==> src/rtl/mem_arbiter.sv <==
// Round-robin arbiter sharing one line-wide memory port among N cache clients.
// Per-client request FIFOs; posted writes; at most one outstanding read.
module mem_arbiter #(
  parameter int unsigned N_CLIENTS  = 2,
  parameter int unsigned PA_WIDTH   = 32,
  parameter int unsigned LINE_WIDTH = 128,
  parameter int unsigned FIFO_DEPTH = 2
) (
  input  logic                                  clk,
  input  logic                                  rst,
  input  logic [N_CLIENTS-1:0]                  i_req_enable,
  input  logic [N_CLIENTS-1:0]                  i_req_type,
  input  logic [N_CLIENTS-1:0][PA_WIDTH-1:0]    i_req_addr,
  input  logic [N_CLIENTS-1:0][LINE_WIDTH-1:0]  i_req_data,
  input  logic [N_CLIENTS-1:0]                  i_req_ack,
  output logic [N_CLIENTS-1:0]                  o_rsp_enable,
  output logic [PA_WIDTH-1:0]                   o_rsp_addr,
  output logic [LINE_WIDTH-1:0]                 o_rsp_data,
  output logic [N_CLIENTS-1:0]                  o_full,
  output logic [N_CLIENTS-1:0]                  o_overflow,
  output logic                                  o_mem_valid,
  output logic                                  o_mem_type,
  output logic [PA_WIDTH-1:0]                   o_mem_addr,
  output logic [LINE_WIDTH-1:0]                 o_mem_data,
  input  logic                                  i_mem_ready,
  input  logic                                  i_mem_rsp_valid,
  input  logic [PA_WIDTH-1:0]                   i_mem_rsp_addr,
  input  logic [LINE_WIDTH-1:0]                 i_mem_rsp_data
);

  localparam int unsigned IDX_W = (N_CLIENTS > 1) ? $clog2(N_CLIENTS) : 1;
  localparam int unsigned PTR_W = (FIFO_DEPTH > 1) ? $clog2(FIFO_DEPTH) : 1;
  localparam int unsigned CNT_W = PTR_W + 1;

  typedef enum logic [1:0] {IDLE, ISSUE, WAIT_RSP, DELIVER} state_t;

  state_t                  r_state;
  logic [IDX_W-1:0]        r_rr_ptr;
  logic [IDX_W-1:0]        r_owner;
  logic [N_CLIENTS-1:0]    r_rsp_enable;
  logic [PA_WIDTH-1:0]     r_rsp_addr;
  logic [LINE_WIDTH-1:0]   r_rsp_data;
  logic                    r_mem_valid;
  logic                    r_mem_type;
  logic [PA_WIDTH-1:0]     r_mem_addr;
  logic [LINE_WIDTH-1:0]   r_mem_data;
  logic [N_CLIENTS-1:0]    r_overflow;

  logic                    r_fifo_type [N_CLIENTS][FIFO_DEPTH];
  logic [PA_WIDTH-1:0]     r_fifo_addr [N_CLIENTS][FIFO_DEPTH];
  logic [LINE_WIDTH-1:0]   r_fifo_data [N_CLIENTS][FIFO_DEPTH];
  logic [PTR_W-1:0]        r_wr_ptr    [N_CLIENTS];
  logic [PTR_W-1:0]        r_rd_ptr    [N_CLIENTS];
  logic [CNT_W-1:0]        r_count     [N_CLIENTS];

  logic [N_CLIENTS-1:0]    w_nonempty;
  logic [N_CLIENTS-1:0]    w_push;
  logic [N_CLIENTS-1:0]    w_pop;
  logic                    w_grant_valid;
  logic [IDX_W-1:0]        w_grant_idx;
  logic [IDX_W-1:0]        w_next_ptr;
  logic [IDX_W-1:0]        w_cand;

  // Full is judged before any same-cycle pop, so a full FIFO never takes a push.
  always_comb begin
    w_nonempty = '0;
    w_push     = '0;
    o_full     = '0;
    for (int k = 0; k < int'(N_CLIENTS); k++) begin
      w_nonempty[k] = (r_count[k] != '0);
      o_full[k]     = (r_count[k] == CNT_W'(FIFO_DEPTH));
      w_push[k]     = i_req_enable[k] && !o_full[k];
    end
  end

  // First non-empty client at or above the round-robin pointer, with wrap.
  always_comb begin
    w_grant_valid = 1'b0;
    w_grant_idx   = '0;
    w_cand        = '0;
    for (int i = int'(N_CLIENTS) - 1; i >= 0; i--) begin
      w_cand = IDX_W'((int'(r_rr_ptr) + i) % int'(N_CLIENTS));
      if (w_nonempty[w_cand]) begin
        w_grant_valid = 1'b1;
        w_grant_idx   = w_cand;
      end
    end
    w_next_ptr = (w_grant_idx == IDX_W'(N_CLIENTS - 1)) ? '0 : w_grant_idx + IDX_W'(1);
    w_pop = '0;
    for (int k = 0; k < int'(N_CLIENTS); k++) begin
      w_pop[k] = (r_state == IDLE) && w_grant_valid && (w_grant_idx == IDX_W'(k));
    end
  end

  always_ff @(posedge clk) begin
    for (int k = 0; k < int'(N_CLIENTS); k++) begin
      if (w_push[k]) begin
        r_fifo_type[k][r_wr_ptr[k]] <= i_req_type[k];
        r_fifo_addr[k][r_wr_ptr[k]] <= i_req_addr[k];
        r_fifo_data[k][r_wr_ptr[k]] <= i_req_data[k];
      end
    end
  end

  always_ff @(posedge clk) begin
    if (rst) begin
      for (int k = 0; k < int'(N_CLIENTS); k++) begin
        r_wr_ptr[k] <= '0;
        r_rd_ptr[k] <= '0;
        r_count[k]  <= '0;
      end
      r_overflow <= '0;
    end else begin
      for (int k = 0; k < int'(N_CLIENTS); k++) begin
        if (w_push[k]) r_wr_ptr[k] <= r_wr_ptr[k] + PTR_W'(1);
        if (w_pop[k])  r_rd_ptr[k] <= r_rd_ptr[k] + PTR_W'(1);
        if (w_push[k] && !w_pop[k])      r_count[k] <= r_count[k] + CNT_W'(1);
        else if (!w_push[k] && w_pop[k]) r_count[k] <= r_count[k] - CNT_W'(1);
        if (i_req_enable[k] && o_full[k]) r_overflow[k] <= 1'b1;
      end
    end
  end

  // Arbitration FSM; the o_mem_* registers double as the issue register.
  always_ff @(posedge clk) begin
    if (rst) begin
      r_state      <= IDLE;
      r_rr_ptr     <= '0;
      r_owner      <= '0;
      r_rsp_enable <= '0;
      r_rsp_addr   <= '0;
      r_rsp_data   <= '0;
      r_mem_valid  <= 1'b0;
      r_mem_type   <= 1'b0;
      r_mem_addr   <= '0;
      r_mem_data   <= '0;
    end else begin
      case (r_state)
        IDLE: begin
          if (w_grant_valid) begin
            r_mem_type  <= r_fifo_type[w_grant_idx][r_rd_ptr[w_grant_idx]];
            r_mem_addr  <= r_fifo_addr[w_grant_idx][r_rd_ptr[w_grant_idx]];
            r_mem_data  <= r_fifo_data[w_grant_idx][r_rd_ptr[w_grant_idx]];
            r_mem_valid <= 1'b1;
            r_owner     <= w_grant_idx;
            r_rr_ptr    <= w_next_ptr;
            r_state     <= ISSUE;
          end
        end
        ISSUE: begin
          if (i_mem_ready) begin
            r_mem_valid <= 1'b0;
            r_state     <= r_mem_type ? IDLE : WAIT_RSP;
          end
        end
        WAIT_RSP: begin
          if (i_mem_rsp_valid) begin
            r_rsp_addr            <= i_mem_rsp_addr;
            r_rsp_data            <= i_mem_rsp_data;
            r_rsp_enable[r_owner] <= 1'b1;
            r_state               <= DELIVER;
          end
        end
        DELIVER: begin
          if (i_req_ack[r_owner]) begin
            r_rsp_enable <= '0;
            r_state      <= IDLE;
          end
        end
        default: r_state <= IDLE;
      endcase
    end
  end

  assign o_rsp_enable = r_rsp_enable;
  assign o_rsp_addr   = r_rsp_addr;
  assign o_rsp_data   = r_rsp_data;
  assign o_overflow   = r_overflow;
  assign o_mem_valid  = r_mem_valid;
  assign o_mem_type   = r_mem_type;
  assign o_mem_addr   = r_mem_addr;
  assign o_mem_data   = r_mem_data;

endmodule

==> config.mk <==
export PLATFORM = ihp-sg13g2
export DESIGN_NAME = mem_arbiter
export DESIGN_NICKNAME = d
export VERILOG_FILES = /design/src/rtl/mem_arbiter.sv
export SDC_FILE = /design/constraint.sdc
export NUM_CORES = 1
export LEC_CHECK = 0
export BUFFER_PORTS_ARGS = -buffer_cell sg13g2_buf_2
export CAP_MARGIN = 30
export CORE_ASPECT_RATIO = 0.9
export CORE_MARGIN = 20
export CORE_UTILIZATION = 50
export DETAILED_ROUTE_END_ITERATION = 10
export PLACE_DENSITY_LB_ADDON = 0.1
export SYNTH_ARGS = -nofsm -noshare
export SYNTH_HDL_FRONTEND = slang
export SYNTH_SLANG_ARGS = --single-unit
export TNS_END_PERCENT = 10
==> constraint.sdc <==
create_clock -name clk -period 1.55 [get_ports clk]
set_input_delay 0.155 -clock clk [delete_from_list [all_inputs] [get_ports clk]]
set_output_delay 0.155 -clock clk [all_outputs]
set_load 0.05 [all_outputs]
==> ihp-sg13g2_excerpts/config.mk <==
# From ihp-sg13g2/config.mk (excerpt)
# The design's config.mk overrides what is set with ?=.
export DONT_USE_CELLS += \
sg13g2_lgcp_1 \
sg13g2_sighold \
sg13g2_slgcp_1 \
sg13g2_dfrbp_2
export IO_PLACER_V ?= Metal2
export IO_PLACER_H ?= Metal3
export CORE_MARGIN ?= 17.5
export PLACE_DENSITY ?= 0.65
export MIN_ROUTING_LAYER    ?= Metal2
export MAX_ROUTING_LAYER    ?= Metal5
==> ihp-sg13g2_excerpts/tech.lef <==
# From ihp-sg13g2/lef/sg13g2_tech.lef (excerpt)
LAYER Metal1
  TYPE ROUTING ;
  DIRECTION HORIZONTAL ;
  PITCH 0.42 ;
  WIDTH 0.16 ;
END Metal1
LAYER Metal2
  TYPE ROUTING ;
  DIRECTION VERTICAL ;
  PITCH 0.48 ;
  WIDTH 0.20 ;
END Metal2
LAYER Metal3
  TYPE ROUTING ;
  DIRECTION HORIZONTAL ;
  PITCH 0.42 ;
  WIDTH 0.20 ;
END Metal3
LAYER Metal4
  TYPE ROUTING ;
  DIRECTION VERTICAL ;
  PITCH 0.48 ;
  WIDTH 0.20 ;
END Metal4
LAYER Metal5
  TYPE ROUTING ;
  DIRECTION HORIZONTAL ;
  PITCH 0.42 ;
  WIDTH 0.20 ;
END Metal5
# From ihp-sg13g2/lef/sg13g2_stdcell.lef (excerpt)
SITE CoreSite
  CLASS CORE ;
  SIZE 0.48 BY 3.78 ;
END CoreSite
==> ihp-sg13g2_excerpts/setRC.tcl <==
# From ihp-sg13g2/setRC.tcl (excerpt)
# Resistance in kohm and capacitance in pF, per um of wire. Final timing uses extracted values instead.
set_layer_rc -layer Metal2 -resistance 2.53519E-03 -capacitance 1.69121E-04
set_layer_rc -layer Metal3 -resistance 1.54329E-03 -capacitance 1.82832E-04
set_layer_rc -layer Metal4 -resistance 6.31424E-04 -capacitance 1.66454E-04
set_layer_rc -layer Metal5 -resistance 6.84051E-04 -capacitance 8.57431E-05
set_wire_rc -signal -resistance 2.07259E-03 -capacitance 1.73072E-04
set_wire_rc -clock -resistance 2.48603E-03 -capacitance 1.44812E-04
==> ihp-sg13g2_excerpts/cells.lib <==
/* An excerpt, not the whole library; the values are those that the flow read. It holds, for a
   selection of cell families, the type with the most total area after synthesis of run 1. Some
   cells of the worst setup path after synthesis of run 1 are included. Some of that path's arcs
   have their delay table, in full. Where several tables fit an arc's edges, the slowest sets its
   delay; tables that set no delay on this path are left out. Other cells, attributes and tables are
   omitted. */
/* ihp-sg13g2/lib/sg13g2_stdcell_typ_1p20V_25C.lib */
library (sg13g2_stdcell_typ_1p20V_25C) {
  delay_model : table_lookup;
  capacitive_load_unit (1,pf);
  leakage_power_unit : "1pW";
  time_unit : "1ns";
  voltage_unit : "1V";
  nom_temperature : 25;
  nom_voltage : 1.2;
  operating_conditions (sg13g2_stdcell_typ_1p20V_25C) {
    process : 1;
    temperature : 25;
    voltage : 1.2;
  }
  lu_table_template (TIMING_DELAY_7x7ds1) {
    variable_1 : input_net_transition;
    variable_2 : total_output_net_capacitance;
  }
  cell (sg13g2_a221oi_1) {
    area : 14.5152;
    pin (Y) {
      direction : "output";
      function : "!((A1*A2)+(B1*B2)+C1)";
      timing () {
        related_pin : "B1";
        timing_sense : negative_unate;
        timing_type : combinational;
        when : "(A1 * !A2 * B2 * !C1)";
        cell_rise (TIMING_DELAY_7x7ds1) {
          index_1 ("0.0186, 0.0966, 0.174, 0.3294, 0.6408, 1.263, 2.5074");
          index_2 ("0.001, 0.0234, 0.039, 0.0648, 0.108, 0.18, 0.3");
          values ( \
            "0.0954356, 0.296232, 0.433787, 0.660945, 1.04095, 1.67418, 2.72955", \
            "0.122105, 0.32595, 0.464102, 0.691878, 1.0722, 1.70558, 2.76193", \
            "0.141586, 0.351917, 0.490416, 0.718543, 1.0994, 1.73289, 2.78956", \
            "0.169938, 0.40228, 0.54362, 0.772564, 1.15366, 1.78748, 2.84372", \
            "0.207464, 0.48954, 0.64349, 0.881386, 1.26593, 1.90095, 2.95675", \
            "0.254606, 0.618826, 0.801697, 1.06937, 1.4767, 2.12261, 3.17955", \
            "0.323366, 0.80188, 1.03714, 1.36095, 1.83484, 2.5348, 3.6255" \
          );
        }
      }
    }
    pin (A1) {
      direction : "input";
      capacitance : 0.00296655;
    }
    pin (A2) {
      direction : "input";
      capacitance : 0.00300247;
    }
    pin (B1) {
      direction : "input";
      capacitance : 0.00292453;
    }
    pin (B2) {
      direction : "input";
      capacitance : 0.00302059;
    }
    pin (C1) {
      direction : "input";
      capacitance : 0.0028559;
    }
  }
  cell (sg13g2_buf_8) {
    area : 23.5872;
    pin (X) {
      direction : "output";
      function : "A";
      timing () {
        related_pin : "A";
        timing_sense : positive_unate;
        timing_type : combinational;
        cell_fall (TIMING_DELAY_7x7ds1) {
          index_1 ("0.0186, 0.0966, 0.174, 0.3294, 0.6408, 1.263, 2.5074");
          index_2 ("0.001, 0.1872, 0.312, 0.5184, 0.864, 1.44, 2.4");
          values ( \
            "0.0630408, 0.128584, 0.164302, 0.222447, 0.319423, 0.480942, 0.749679", \
            "0.100198, 0.166951, 0.202729, 0.260967, 0.357986, 0.519298, 0.787991", \
            "0.124937, 0.193854, 0.229647, 0.287936, 0.384826, 0.546217, 0.814808", \
            "0.160674, 0.234479, 0.270332, 0.328381, 0.425315, 0.58644, 0.855168", \
            "0.209615, 0.292884, 0.329405, 0.386781, 0.483137, 0.643491, 0.912004", \
            "0.270826, 0.368124, 0.405768, 0.465241, 0.5607, 0.720198, 0.98756", \
            "0.347584, 0.465706, 0.509064, 0.569767, 0.666411, 0.82741, 1.09411" \
          );
        }
      }
    }
    pin (A) {
      direction : "input";
      capacitance : 0.00856578;
    }
  }
  cell (sg13g2_dfrbpq_1) {
    area : 48.9888;
    cell_leakage_power : 510.516;
    pin (Q) {
      direction : "output";
      function : "IQ";
    }
    pin (CLK) {
      direction : "input";
      capacitance : 0.00276968;
    }
    pin (D) {
      direction : "input";
      capacitance : 0.00141962;
    }
    pin (RESET_B) {
      direction : "input";
      capacitance : 0.00508666;
    }
    ff (IQ,IQN) {
      clear : "RESET_B'";
      clocked_on : "CLK";
      next_state : "D";
    }
  }
  cell (sg13g2_mux2_1) {
    area : 18.144;
    cell_leakage_power : 246.339;
    pin (X) {
      direction : "output";
      function : "(!S*A0)+(S*A1)";
    }
    pin (A0) {
      direction : "input";
      capacitance : 0.00278055;
    }
    pin (A1) {
      direction : "input";
      capacitance : 0.00288461;
    }
    pin (S) {
      direction : "input";
      capacitance : 0.00505031;
    }
  }
  cell (sg13g2_nand2_1) {
    area : 7.2576;
    cell_leakage_power : 81.2456;
    pin (Y) {
      direction : "output";
      function : "!(A*B)";
    }
    pin (A) {
      direction : "input";
      capacitance : 0.00288593;
    }
    pin (B) {
      direction : "input";
      capacitance : 0.00297812;
    }
  }
  cell (sg13g2_nand2_2) {
    area : 10.8864;
    pin (Y) {
      direction : "output";
      function : "!(A*B)";
      timing () {
        related_pin : "A";
        timing_sense : negative_unate;
        timing_type : combinational;
        cell_fall (TIMING_DELAY_7x7ds1) {
          index_1 ("0.0186, 0.0966, 0.174, 0.3294, 0.6408, 1.263, 2.5074");
          index_2 ("0.001, 0.0468, 0.078, 0.1296, 0.216, 0.36, 0.6");
          values ( \
            "0.027759, 0.128487, 0.194985, 0.3049, 0.488909, 0.795165, 1.30555", \
            "0.0486642, 0.169885, 0.237191, 0.347275, 0.531201, 0.837848, 1.34838", \
            "0.0604594, 0.205843, 0.277278, 0.388975, 0.572965, 0.879277, 1.39052", \
            "0.0763355, 0.262417, 0.345925, 0.467489, 0.655471, 0.962134, 1.4726", \
            "0.099341, 0.346731, 0.452737, 0.598365, 0.809961, 1.12933, 1.64114", \
            "0.131764, 0.467953, 0.607116, 0.796369, 1.05556, 1.42464, 1.97195", \
            "0.178595, 0.631576, 0.82412, 1.07624, 1.41814, 1.88283, 2.53313" \
          );
        }
      }
    }
    pin (A) {
      direction : "input";
      capacitance : 0.00559162;
    }
    pin (B) {
      direction : "input";
      capacitance : 0.00571313;
    }
  }
}
After elaboration in Yosys (flattened, before gate mapping)

Memories as Yosys holds them, arrays and structs flattened.
Index checks and enable logic that the tools add are counted.

Bits in registers: 330
Bits in writable memories: 652
Input port bits: 490
Word-level logic and storage cells: 176
Memories kept: 6

$add $sub $neg: 10
$lt $le $gt $ge: 9
Equal/unequal tests: 9
Muxes and demuxes: 87
Bitwise gates (word level): 13
Reductions and logical operators: 30

Memories:

| name        | words | width | rd ports | clocked after memory_dff | wr ports | RTL line | text |
|---|---|---|---|---|---|---|---|
| r_fifo_data | 2     | 256   | 1        | 0                        | 2        | 51       | `logic [LINE_WIDTH-1:0] r_fifo_data [N_CLIENTS][FIFO_DEPTH];` |
| r_fifo_addr | 2     | 64    | 1        | 0                        | 2        | 50       | `logic [PA_WIDTH-1:0] r_fifo_addr [N_CLIENTS][FIFO_DEPTH];` |
| r_count     | 2     | 2     | 2        | 0                        | 2        | 54       | `logic [CNT_W-1:0] r_count [N_CLIENTS];` |
| r_fifo_type | 2     | 2     | 1        | 0                        | 2        | 49       | `logic r_fifo_type [N_CLIENTS][FIFO_DEPTH];` |
| r_rd_ptr    | 2     | 1     | 3        | 0                        | 2        | 53       | `logic [PTR_W-1:0] r_rd_ptr [N_CLIENTS];` |
| r_wr_ptr    | 2     | 1     | 2        | 0                        | 2        | 52       | `logic [PTR_W-1:0] r_wr_ptr [N_CLIENTS];` |

Operators by type and width:

| cell                  | number |
|---|---|
| $mux W128             | 5 |
| $mux W256             | 2 |
| $demux W128 S1        | 2 |
| $mux W32              | 5 |
| $mux W64              | 2 |
| $demux W32 S1         | 2 |
| $mux W1               | 51 |
| $mux W2               | 12 |
| $logic_and A1 B1 Y1   | 14 |
| $eq A2 B2 Y1 const B  | 4 |
| $ne A2 B2 Y1 const B  | 4 |
| $or A1 B1 Y1          | 8 |
| $pmux W2 S4           | 1 |
| $reduce_bool A2 Y1    | 4 |
| $add A1 B1 Y1 const B | 6 |
| $ge A2 B2 Y1 const B  | 3 |
| $logic_not A1 Y1      | 6 |
| $lt A1 B2 Y1 const B  | 3 |
| $not A1 Y2            | 3 |
| $reduce_and A3 Y1     | 2 |
| $add A2 B1 Y2 const B | 2 |
| $lt A2 B1 Y1 const B  | 2 |
| $pmux W2 S2           | 1 |
| $reduce_and A2 Y1     | 2 |
| other kinds (9)       | 12 |

Logic depth before layout (Yosys ltp)

Gate-level depths: netlist of run 1.

Depth in word-level cells: 14
Gate-level depth with buffers: 9
Mapped depth without buffers: 4

Worst setup path after synthesis of run 1

OpenSTA, ideal clock, no wires.

Kind: flip-flop to flip-flop
Start: memory r_count[0][0] (netlist name)
End: register r_mem_addr[0] (netlist: o_mem_addr[0])
Library setup time: 0.118 ns
Data arrival time: 1.056 ns
Data required time: 1.432 ns
Path slack: 0.375 ns
Cell stages (with the launch flop): 10
Cell sequence: dfrbpq_1 -> buf_16 -> or2_2 -> buf_8 -> a221oi_1 -> buf_8 -> buf_16 -> buf_16 -> nand2_2 -> nand2_2

RTL lines:

| what                 | RTL line | text |
|---|---|---|
| start, declared      | 54       |  |
| end signal, assigned | 142      | `r_mem_addr <= r_fifo_addr[w_grant_idx][r_rd_ptr[w_grant_idx]];` |
| end, declared        | 45       | `logic [PA_WIDTH-1:0] r_mem_addr;` |

Worst setup path after layout of run 1

Start: input i_mem_rsp_valid
End: register r_rsp_data[20] (netlist: o_rsp_data[20])

Longest elaborated chain between the ends: 1

RTL lines:

| what                               | RTL line | text |
|---|---|---|
| start, declared                    | 26       | `input logic i_mem_rsp_valid,` |
| $reduce_and A2 Y1 (no source line) | --       |  |
| end signal, assigned               | 159      | `r_rsp_data <= i_mem_rsp_data;` |
| end, declared                      | 42       | `logic [LINE_WIDTH-1:0] r_rsp_data;` |

No other way between the ends.
A chain may end at the register's enable or synchronous reset.

The excerpt's cells in the synthesized netlist of run 1

Instances and area:

| library cell     | number | area of all instances (sq um) |
|---|---|---|
| dfrbpq_1         | 982    | 48,107.0 |
| mux2_1           | 945    | 17,146.1 |
| nand2_1          | 468    | 3,396.6 |
| buf_8            | 91     | 2,146.4 |
| nand2_2          | 180    | 1,959.6 |
| a221oi_1         | 3      | 43.5 |
| other types (29) | 570    | 6,396.9 |
| all cells        | 3,239  | 79,196.1 |

Worst setup path after synthesis of run 1, arc by arc

OpenSTA, ideal clock, no wires.

Kind: flip-flop to flip-flop
Launch clock arrival: 0.0000 ns

Arc by arc:

| library cell | timing arc | edges        | input transition (ns) | fanout | load capacitance (pF) | arc delay (ns) | output arrival (ns) |
|---|---|---|---|---|---|---|---|
| dfrbpq_1     | CLK to Q   | rise to fall | 0.0000                | 1      | 0.0168                | 0.1839         | 0.1839 |
| buf_16       | A to X     | fall to fall | 0.0597                | 5      | 0.0129                | 0.0848         | 0.2686 |
| or2_2        | A to X     | fall to fall | 0.0199                | 1      | 0.0084                | 0.1338         | 0.4024 |
| buf_8        | A to X     | fall to fall | 0.0411                | 4      | 0.0112                | 0.0774         | 0.4798 |
| a221oi_1     | B1 to Y    | fall to rise | 0.0207                | 1      | 0.0087                | 0.1653         | 0.6451 |
| buf_8        | A to X     | rise to rise | 0.1772                | 8      | 0.0783                | 0.1506         | 0.7957 |
| buf_16       | A to X     | rise to rise | 0.0573                | 10     | 0.1591                | 0.1062         | 0.9019 |
| buf_16       | A to X     | rise to rise | 0.0542                | 10     | 0.0568                | 0.0843         | 0.9862 |
| nand2_2      | A to Y     | rise to fall | 0.0295                | 1      | 0.0055                | 0.0408         | 1.0270 |
| nand2_2      | B to Y     | fall to rise | 0.0311                | 1      | 0.0014                | 0.0291         | 1.0560 |

Data arrival time: 1.0560 ns
Data required time: 1.4315 ns
Path slack: 0.3755 ns

==> results of run 1 <==
## metal layers
layer   routed length (um)  track usage  share of wire  up-vias
Metal5                 196    0.0001945         0.0011        -
Metal4                4048     0.001416          0.022       19
Metal3               84880       0.2043           0.46      578
Metal2               94900       0.2831           0.52    14330
Metal1                   -            -              -    16380
## Yosys cell counts (2+ instances only)
cell / count / area, um^2
nand2b_2: 2 / 29.03
nand3_1: 4 / 36.29
o21ai_1: 5 / 45.36
buf_4: 34 / 493.5
buf_2: 37 / 335.7
nand2_2: 180 / 1960
dfrbpq_1: 982 / 48110
nand2_1: 468 / 3397
buf_16: 16 / 725.8
a21o_1: 6 / 76.20
a22oi_1: 162 / 1757
buf_1: 59 / 428.2
inv_1: 10 / 54.43
buf_8: 91 / 2146
nor2b_1: 3 / 27.22
xnor2_1: 3 / 43.55
or2_1: 2 / 18.14
mux2_2: 23 / 459.0
mux2_1: 945 / 17150
nor2_1: 15 / 108.9
xor2_1: 3 / 43.55
nand2b_1: 5 / 45.36
a221oi_1: 3 / 43.55
a21oi_1: 170 / 1542
## registers in the layout, summed over array words and instances, names as in the netlist
name          flops
r_fifo_addr     128
r_owner           1
o_mem_valid       1
o_mem_type        1
r_count           4
r_rr_ptr          1
r_state           2
o_mem_addr       32
r_fifo_data     512
o_rsp_addr       32
r_fifo_type       4
o_overflow        2
o_mem_data      128
o_rsp_data      128
r_wr_ptr          2
o_rsp_enable      2
r_rd_ptr          2
## cell usage in the layout (no fill, tap or decap), drive strengths merged
master	netlist	routed
xor2	3	3
a21oi	171	171
and4	1	1
buf	237	1402
inv	11	12
or4	1	1
nand3	4	4
nand2b	7	7
or2	3	3
mux2	968	968
dfrbpq	982	982
nor3	1	1
a22oi	162	162
xnor2	3	3
or3	1	1
dlygate4sd3	0	487
nor2	16	16
o21ai	5	5
and2	1	1
a221oi	3	3
tiehi	1	982
nand2	648	648
a21o	6	6
nor2b	4	4
## power by group through the flow
stage	Clock, mW	Sequential [mW]	Combinational, mW
floorplan	0	52.6	14.5
global placement	0	50.4	22.5
detailed placement	0	50.6	22.6
CTS	24.7	50.4	23.6
global route	25.7	51.0	25.3
finish	24.6	50.3	23.6
## layout make-up
cell class	count	share of cell area
clock inverters	1	0.00006622
clock buffers	177	0.07326
flip-flops and latches	982	0.4390
repair buffers	1712	0.1767
tie cells	982	0.06503
multi-input cells	2008	0.2454
inverters	11	0.0005629
## stage by stage
step	std cells	hold slack, ns	worst slack, ns	cell area, um^2	utilization
floorplan	4220	0.2608	0.3755	86320	-
global placement	5204	0.2726	0.03981	93570	0.5967
detailed placement	5206	0.2762	-0.1115	93580	0.5968
CTS	5873	0.01712	0.01103	109600	0.6988
global route	5873	0.03039	0.03331	109600	0.6989
finish	5873	0.08024	0.03771	109600	0.6989
## worst max-delay path by stage
| stage | to | slack [ns] |
|---|---|---|
| 2_1_floorplan | o_mem_addr[0] | 0.38 |
| 3_3_place_gp | o_mem_data[20] | 0.04 |
| 3_5_place_dp | o_mem_data[35] | -0.11 |
| 4_1_cts | r_fifo_data[0][72] | 0.01 |
| 5_1_grt | o_rsp_data[20] | 0.03 |
| 6_report | o_rsp_data[20] | 0.04 |
## critical path: stages
cell	delay, ns
dlygate4sd3_1	0.39
buf_2	0.10
nor2b_2	0.14
and2_2	0.16
buf_8	0.11
buf_8	0.08
buf_1	0.10
nand2_1	0.10
a21oi_1	0.08
dlygate4sd3_1	0.37
## logic make-up (layout without fill, tap and decap cells)
logic type             after synthesis  after routing  share of synthesized area
other                                1            982                 0.00009164
XOR/XNOR                             6              6                   0.001100
AND/OR/NAND/NOR                    687            687                    0.07221
flip-flops                         982            982                     0.6074
buffers and inverters              248           1901                    0.05292
AO/OA/AOI/OAI                      347            347                    0.04393
multiplexers                       968            968                     0.2223
## timing repair
item	4_1_cts	5_1_grt
endpoints found under the hold margin	809	0
setup buffers	2	0
cloned	0	0
setup endpoints to repair	14	15
hold buffers	487	0
pin swaps	1	0
gates resized for setup	0	4
==> reports/qor.csv, run 1 <==
stage,metric,value,unit
outcome,outcome,finished with violations,
outcome,failing checks,max-fanout violations,
cells_and_area,share of cells above drive strength 1,0.2328,
cells_and_area,"Area growth, synth to finish",38.37,%
floorplanning,row cnt,99,
floorplanning,chip height,417.6,um
worst_setup_path,Arrival @ worst endpoint,1.79,ns
logic_synthesis,mapped cell area,79200,um^2
global_routing,initial antenna violation count,1,
cells_and_area,Fillers,6596,
sta,Worst Tran Pin Value,0.4778,ns
detailed_routing,DRC,0,
clock_network,CTS clock-pin slew for the worst setup and hold paths,0.02,ns
floorplanning,die area,191900,um^2
floorplanning,Ports,818,
min_path,Hold Path Depth,4,
power,clock network power share,0.249,
cells_and_area,number of diodes,0,
min_path,WHS Endpoint,r_state[1],
worst_setup_path,Worst setup EP type,flop,
global_routing,total congestion overflow,0,
detailed_routing,vias,31310,
detailed_routing,Initial DRT Pass Iterations,4,
power,Cell Int Power,75.38,mW
worst_setup_path,depth of the most critical reg-to-reg path,8,
cells_and_area,FF/Latch Area,48110,um^2
power,Switch Pwr,23.11,mW
sta,Max Fclk,661.3,MHz
sta,max-fanout violation count,1,
floorplanning,core area,156800,um^2
cells_and_area,area of the multi-input gates,26900,um^2
detailed_routing,initial drt markers,1188,
run,max capacitance violation total,0,
min_path,hold wc startpoint,i_mem_ready,
clock_network,CTS tree,built,
logic_synthesis,sequential fraction of the synthesis area,0.6074,
power,Max VDD drop,36100,uV
detailed_routing,Wirelength per Cell,31.33,um
clock_network,CTS root buf,buf_16,
placed_design,GPL Wtd Cong,0.6186,
power,P_leak,3950,nW
logic_synthesis,"Distinct cells, synth",35,
logic_synthesis,Yosys warnings,1,
clock_network,CTS buffer count,172,
global_routing,vias in the first global route,34370,
global_routing,first-pass GRT wire length,265400,um
cells_and_area,Layout Nets,6359,
floorplanning,effective utilization at floorplan,0.5051,
clock_network,Clock Latency Late Sink,0.41,ns
power,Sw Share,0.2347,
sta,fin crit period,1.512,ns
logic_synthesis,"FF+latch count, synth",982,
floorplanning,Tap Cells,0,
sta,final hold vios,0,
min_path,worst min path class,in -> reg,
detailed_routing,Antenna Nets Post-Route,0,
floorplanning,die extent in x,459.5,um
sta,Final period util,0.9757,
worst_setup_path,startpoint types,input port,
placed_design,port bufs,817,
power,Power Density,898.7,nW/um^2
detailed_routing,via/cell ratio,5.331,
detailed_routing,final wirelength,184000,um
clock_network,H-tree Lvls,5,
placed_design,DP HPWL,142500,um
sta,# setup viols final,0,
sta,post-route setup TNS,0,ns
global_routing,largest net degree at the start of global routing,17,
worst_setup_path,CP Max Fanout,8,
logic_synthesis,Mapped Avg Cell Area,24.45,um^2
worst_setup_path,Worst R2R Setup Slack,0.10,ns
power,overall power,98.49,mW
logic_synthesis,ys flop type,dfrbpq_1,
worst_setup_path,critical path required time,1.83,ns
worst_setup_path,critical path launch point,i_mem_rsp_valid,
sta,RSZ-0062 raised after global routing,false,
global_routing,Tot GR Track Use,0.1205,
sta,clk_skew,0.009930,ns
sta,Slew HR,0.8094,
clock_network,Sink Count,982,
worst_setup_path,Setup CP Type,in -> reg,
power,register share of total power,0.511,
worst_setup_path,FF-to-FF End,o_rsp_data[20],
sta,Max Transition Viols Final,0,
clock_network,CTS Buffer Depth,4,
worst_setup_path,Critical R2R Launch,r_state[0],
logic_synthesis,synthesized instance count,3239,
power,Comb pwr share,0.240,
No activity file was read; power rests on OpenSTA's default activity.
==> run 2, diff against run 1 <==
==> constraint.sdc (replaced) <==
create_clock -name clk -period 1.55 [get_ports clk]
set_input_delay 0.0775 -clock clk [delete_from_list [all_inputs] [get_ports clk]]
set_output_delay 0.0775 -clock clk [all_outputs]
set_load 0.05 [all_outputs]
==> run 2 against run 1 <==
Against the previous run: sequential share of layout area fell by 0.051 points; clock-buffer cell count did not move; via count fell by 0.34%; power barely moved; cell count rose by 0.17%; combinational power barely moved; critical endpoint is now o_rsp_data[15]; critical path depth fell by 2; non-clock buffer count rose by 10; first-iteration DRC count rose by 10%; global-route usage rose by 0.056 points; the run still ends with max-fanout violations unresolved; core utilization rose by 0.081 points.
==> reports/qor.csv, run 2 (synthesized netlist as in run 1, its figures left out) <==
stage,metric,value,unit
cells_and_area,Fillers,6639,
worst_setup_path,Arrival @ worst endpoint,1.74,ns
sta,Max Fclk,688.2,MHz
run,max capacitance violation total,0,
worst_setup_path,FF-to-FF End,o_rsp_data[15],
worst_setup_path,Critical R2R Launch,r_state[0],
clock_network,CTS tree,built,
sta,hold slack,0.2243,ns
global_routing,total congestion overflow,0,
clock_network,Sink Count,982,
floorplanning,row cnt,99,
global_routing,Metal4 GRT Util,0.002222,
cells_and_area,number of diodes,0,
min_path,worst min path class,in -> reg,
sta,Final period util,0.9375,
cells_and_area,"Area growth, synth to finish",38.53,%
floorplanning,die area,191900,um^2
floorplanning,core area,156800,um^2
cells_and_area,most frequent cells in the layout,"982 x dfrbpq_1, 982 x tiehi, 945 x mux2_1, 915 x buf_2, 501 x dlygate4sd3_1",
worst_setup_path,Worst setup EP type,flop,
worst_setup_path,Setup CP Type,reg -> reg,
worst_setup_path,critical path required time,1.83,ns
floorplanning,effective utilization at floorplan,0.5051,
outcome,outcome,finished with violations,
power,overall power,98.47,mW
detailed_routing,Initial DRT Pass Iterations,5,
clock_network,CTS Buffer Depth,4,
placed_design,port bufs,817,
cells_and_area,max FFs per register,512,
sta,# setup viols final,0,
sta,max-fanout violation count,1,
sta,post-route setup TNS,0,ns
placed_design,GPL Wtd Cong,0.6191,
sta,fin crit period,1.453,ns
global_routing,grt Metal2 use,0.2808,
min_path,WHS Endpoint,o_rsp_data[110],
detailed_routing,DRC,0,
detailed_routing,via/cell ratio,5.304,
min_path,hold wc startpoint,i_mem_rsp_data[110],
outcome,failing checks,max-fanout violations,
power,Comb pwr share,0.240,
sta,Slew HR,0.8123,
floorplanning,Tap Cells,0,
clock_network,setup bufs post-CTS,0,
power,P_leak,3935,nW
placed_design,Post-DP Area,93490,um^2
global_routing,first-pass GRT wire length,266600,um
global_routing,initial antenna violation count,1,
cells_and_area,Layout Nets,6369,
global_routing,Top Usage Layer GRT,Metal2,
global_routing,Tot GR Track Use,0.1210,
worst_setup_path,depth of the most critical reg-to-reg path,8,
min_path,Hold Path Depth,4,
sta,Worst Tran Pin Value,0.4706,ns
cells_and_area,area of the multi-input gates,26900,um^2
worst_setup_path,Worst R2R Setup Slack,0.1,ns
cells_and_area,fin area,109700,um^2
clock_network,Clock Latency Late Sink,0.41,ns
clock_network,CTS clock-pin slew for the worst setup and hold paths,0.02,ns
worst_setup_path,CP Max Fanout,8,
sta,final hold vios,0,
cells_and_area,"Core Util, Final",0.6997,
floorplanning,chip height,417.6,um
detailed_routing,final wirelength,184700,um
power,Cell Int Power,75.37,mW
detailed_routing,Wirelength per Cell,31.40,um
power,Sw Share,0.2345,
clock_network,CTS buffer count,172,
clock_network,H-tree Lvls,5,
power,register share of total power,0.510,
power,Max VDD drop,59590,uV
placed_design,DP HPWL,142900,um
detailed_routing,vias,31200,
detailed_routing,initial drt markers,1309,
global_routing,vias in the first global route,34490,
sta,clk_skew,0.01327,ns
floorplanning,die extent in x,459.5,um
sta,RSZ-0062 raised after global routing,false,
clock_network,CTS root buf,buf_16,
cells_and_area,FF/Latch Area,48110,um^2
power,Switch Pwr,23.09,mW
worst_setup_path,startpoint types,flop,
global_routing,largest net degree at the start of global routing,17,
global_routing,GRT Metal3 Usage,0.2077,
power,clock network power share,0.250,
power,Power Density,897.4,nW/um^2
sta,Max Transition Viols Final,0,
cells_and_area,share of cells above drive strength 1,0.2320,
detailed_routing,Antenna Nets Post-Route,0,
floorplanning,Ports,818,
[run 2: cell count changes in the layout (fill, tap and decap cells not counted)]
cell           delta
nand2_2           +1
buf_8             -3
buf_1             -1
buf_4             -5
nand2_1           -1
buf_2             +5
dlygate4sd3_1    +14
[run 2: area by class of cell]
class	count	share of cell area
timing repair buffer	1722	0.1776
sequential	982	0.4385
tie	982	0.06496
inverter	11	0.0005622
multi-input combinational	2008	0.2452
clock buffer	177	0.07317
clock inverter	1	0.00006615
[run 2: critical path: stages, from the launching register on]
cell and delay [ns]:
dfrbpq_1 0.21, nor2b_2 0.10, and2_2 0.16, buf_8 0.10
buf_2 0.12, buf_2 0.11, nand2_1 0.09, a21oi_1 0.07
dlygate4sd3_1 0.37
[run 2: metrics by stage]
step	instances	setup WS [ns]
after floorplan	4220	0.3755
after global placement	5202	0.1401
after detailed placement	5204	-0.01968
after CTS	5883	0.05233
after global routing	5883	0.01048
final	5883	0.09688
[run 2: worst max-delay path by stage]
stage / startpoint / to / slack [ns]
2_1_floorplan: r_count[0][0] / o_mem_addr[0] / 0.38
3_3_place_gp: r_count[0][1] / o_mem_addr[2] / 0.14
3_5_place_dp: r_count[0][1] / o_mem_data[123] / -0.02
4_1_cts: r_count[1][0] / r_fifo_data[1][106] / 0.05
5_1_grt: r_count[0][1] / o_mem_data[126] / 0.01
6_report: r_state[0] / o_rsp_data[15] / 0.1
[run 2: routing by layer]
layer | routed length (um) | share of wire
Metal4 | 4327 | 0.023
Metal2 | 94250 | 0.51
Metal5 | 190 | 0.0010
Metal3 | 85970 | 0.47
[run 2: timing repair]
item                                    4_1_cts  5_1_grt
gates resized for setup                       1        5
endpoints found under the setup margin        5       17
hold buffers                                501        0
hold endpoints to repair                    818        0
[run 2: power by group through the flow]
stage | Clock, mW | Sequential, mW | Combinational [mW]
finish | 24.6 | 50.3 | 23.6
global route | 25.6 | 51.0 | 25.4
CTS | 24.7 | 50.3 | 23.7
detailed placement | 0 | 50.6 | 22.7
global placement | 0 | 50.4 | 22.6
floorplan | 0 | 52.6 | 14.5
==> run 3, diff against run 2 <==
--- a/config.mk
+++ b/config.mk
@@ -6,12 +6,12 @@
 export NUM_CORES = 1
 export LEC_CHECK = 0
 export BUFFER_PORTS_ARGS = -buffer_cell sg13g2_buf_2
-export CAP_MARGIN = 30
+export CAP_MARGIN = 20
 export CORE_ASPECT_RATIO = 0.9
 export CORE_MARGIN = 20
 export CORE_UTILIZATION = 50
 export DETAILED_ROUTE_END_ITERATION = 10
-export PLACE_DENSITY_LB_ADDON = 0.1
+export PLACE_DENSITY = 0.78
 export SYNTH_ARGS = -nofsm -noshare
 export SYNTH_HDL_FRONTEND = slang
 export SYNTH_SLANG_ARGS = --single-unit
==> run 3 against run 2 <==
Against the previous run: the flow still finishes with violations (max-fanout violations); combinational power is 2% higher; clock power hardly changed; first-iteration DRC count is 52% higher.
==> reports/qor.csv, run 3 (synthesized netlist as in run 1, its figures left out) <==
stage,metric,value,unit
worst_setup_path,CP Cell Sequence,or4_1 -> a21oi_2 -> buf_8 -> buf_4 -> buf_1 -> a22oi_1 -> nand2_1,
placed_design,GPL Wtd Cong,0.6234,
global_routing,largest net degree at the start of global routing,17,
outcome,outcome,finished with violations,
power,P_leak,4047,nW
worst_setup_path,critical path's top delay family,buffers and inverters,
global_routing,vias in the first global route,35170,
sta,fin crit period,1.418,ns
power,Power Density,908.2,nW/um^2
worst_setup_path,number of buffers and inverters on the critical path,3,
clock_network,Clock Latency Late Sink,0.41,ns
sta,Slew HR,0.8110,
worst_setup_path,Worst setup EP type,flop,
worst_setup_path,Arrival @ worst endpoint,1.69,ns
worst_setup_path,Worst R2R Setup Slack,0.13,ns
clock_network,H-tree Lvls,5,
clock_network,CTS buffer count,172,
floorplanning,chip height,417.6,um
cells_and_area,Layout Nets,6334,
detailed_routing,via/cell ratio,5.724,
sta,Final period util,0.9148,
detailed_routing,Wirelength per Cell,34.52,um
worst_setup_path,slowest cell delay on critical path,0.29,ns
cells_and_area,share of cells above drive strength 1,0.2346,
detailed_routing,DRC,0,
global_routing,initial antenna violation count,1,
cells_and_area,max FFs per register,512,
worst_setup_path,critical path required time,1.82,ns
floorplanning,die extent in x,459.5,um
sta,Max Fclk,705.3,MHz
min_path,WHS Endpoint,o_rsp_data[114],
min_path,worst min path class,in -> reg,
min_path,Hold Path Depth,4,
cells_and_area,Layout Cells excl Fill,5848,
sta,PnR worst setup slack,0.1321,ns
detailed_routing,Initial DRT Pass Iterations,5,
floorplanning,Ports,818,
power,Max VDD drop,24070,uV
floorplanning,die area,191900,um^2
worst_setup_path,depth of the most critical reg-to-reg path,7,
clock_network,CTS tree,built,
sta,post-route setup TNS,0,ns
global_routing,first-pass GRT wire length,287900,um
cells_and_area,"Core Util, Final",0.6977,
floorplanning,effective utilization at floorplan,0.5051,
detailed_routing,initial drt markers,1995,
placed_design,DP HPWL,139600,um
worst_setup_path,startpoint types,flop,
worst_setup_path,FF-to-FF End,o_mem_data[39],
sta,max-fanout violation count,1,
detailed_routing,Antenna Nets Post-Route,0,
floorplanning,core area,156800,um^2
sta,Max Transition Viols Final,0,
worst_setup_path,"Slowest-stage cell, CP",or4_1,
worst_setup_path,CP Max Fanout,8,
min_path,hold wc startpoint,i_mem_rsp_data[114],
cells_and_area,"Area growth, synth to finish",38.14,%
placed_design,placed cells,5179,
placed_design,dpl ws,-0.01175,ns
power,overall power,99.37,mW
cells_and_area,number of diodes,0,
global_routing,Tot GR Track Use,0.1311,
floorplanning,row cnt,99,
floorplanning,Tap Cells,0,
sta,# setup viols final,0,
worst_setup_path,Setup CP Type,reg -> reg,
clock_network,CTS Buffer Depth,4,
worst_setup_path,Critical R2R Launch,r_count[1][0],
sta,Worst Tran Pin Value,0.4738,ns
outcome,failing checks,max-fanout violations,
clock_network,CTS clock-pin slew for the worst setup and hold paths,0.03,ns
global_routing,total congestion overflow,0,
detailed_routing,vias,33480,
detailed_routing,final wirelength,201800,um
clock_network,CTS root buf,buf_16,
sta,RSZ-0062 raised after global routing,false,
sta,final hold vios,0,
run,max capacitance violation total,0,
clock_network,Sink Count,982,
sta,clk_skew,0.009867,ns
placed_design,port bufs,817,
cells_and_area,most frequent cells in the layout,"982 x dfrbpq_1, 982 x tiehi, 945 x mux2_1, 906 x buf_2, 490 x dlygate4sd3_1",
[run 3: layer usage]
metal / wire [um] / GRT usage / vias to the layer above
Metal3: 85750 / 0.2019 / 1324
Metal5: 201 / 0.0002476 / -
Metal2: 105200 / 0.3272 / 15830
Metal4: 10670 / 0.007995 / 20
Metal1: - / - / 16300
[run 3: worst register-to-register path, stage by stage (launching register included)]
cell	delay, ns
dfrbpq_1	0.22
or4_1	0.29
a21oi_2	0.15
buf_8	0.12
buf_4	0.14
buf_1	0.17
a22oi_1	0.15
nand2_1	0.06
[run 3: per-stage QoR]
| step | area [um^2] | hold WS [ns] |
|---|---|---|
| floorplan | 86320 | 0.1833 |
| global placement | 93320 | 0.2469 |
| detailed placement | 93330 | 0.2504 |
| CTS | 109400 | 0.1249 |
| global route | 109400 | 0.1117 |
| finish | 109400 | 0.2278 |
[run 3: repair_timing]
item / in CTS / in global routing
endpoints found under the setup margin: 15 / 54
setup buffers: 0 / 1
hold buffers: 490 / 0
hold endpoints to repair: 818 / 0
resized for setup: 2 / 6
pin swaps: 0 / 1
[run 3: how the worst max path moves through the flow]
| stage | slack [ns] | cells past startpoint | endpoint | start |
|---|---|---|---|---|
| after floorplan | 0.38 | 9 | o_mem_addr[0] | r_count[0][0] |
| after global placement | 0.09 | 7 | o_mem_data[12] | r_count[0][1] |
| after detailed placement | -0.01 | 8 | r_fifo_data[1][181] | r_count[1][0] |
| after CTS | 0.01 | 8 | r_fifo_data[1][206] | r_count[1][0] |
| after global routing | 0.006 | 7 | o_mem_data[39] | r_count[1][0] |
| final | 0.13 | 7 | o_mem_data[39] | r_count[1][0] |
[run 3: final cells by class]
| type | instances | area, um^2 |
|---|---|---|
| Clock buffer | 177 | 8029 |
| Clock inverter | 1 | 7.258 |
| Fill cell | 6131 | 47400 |
| Inverter | 11 | 61.69 |
| Multi-Input combinational cell | 2008 | 26910 |
| Sequential cell | 982 | 48110 |
| Tie cell | 982 | 7127 |
| Timing Repair Buffer | 1687 | 19170 |
[run 3: report_power, final]
| part | internal, mW | switching (mW) |
|---|---|---|
| Combinational | 11.8 | 12.2 |
| Clock | 16.6 | 8.17 |
| Sequential | 46.9 | 3.70 |
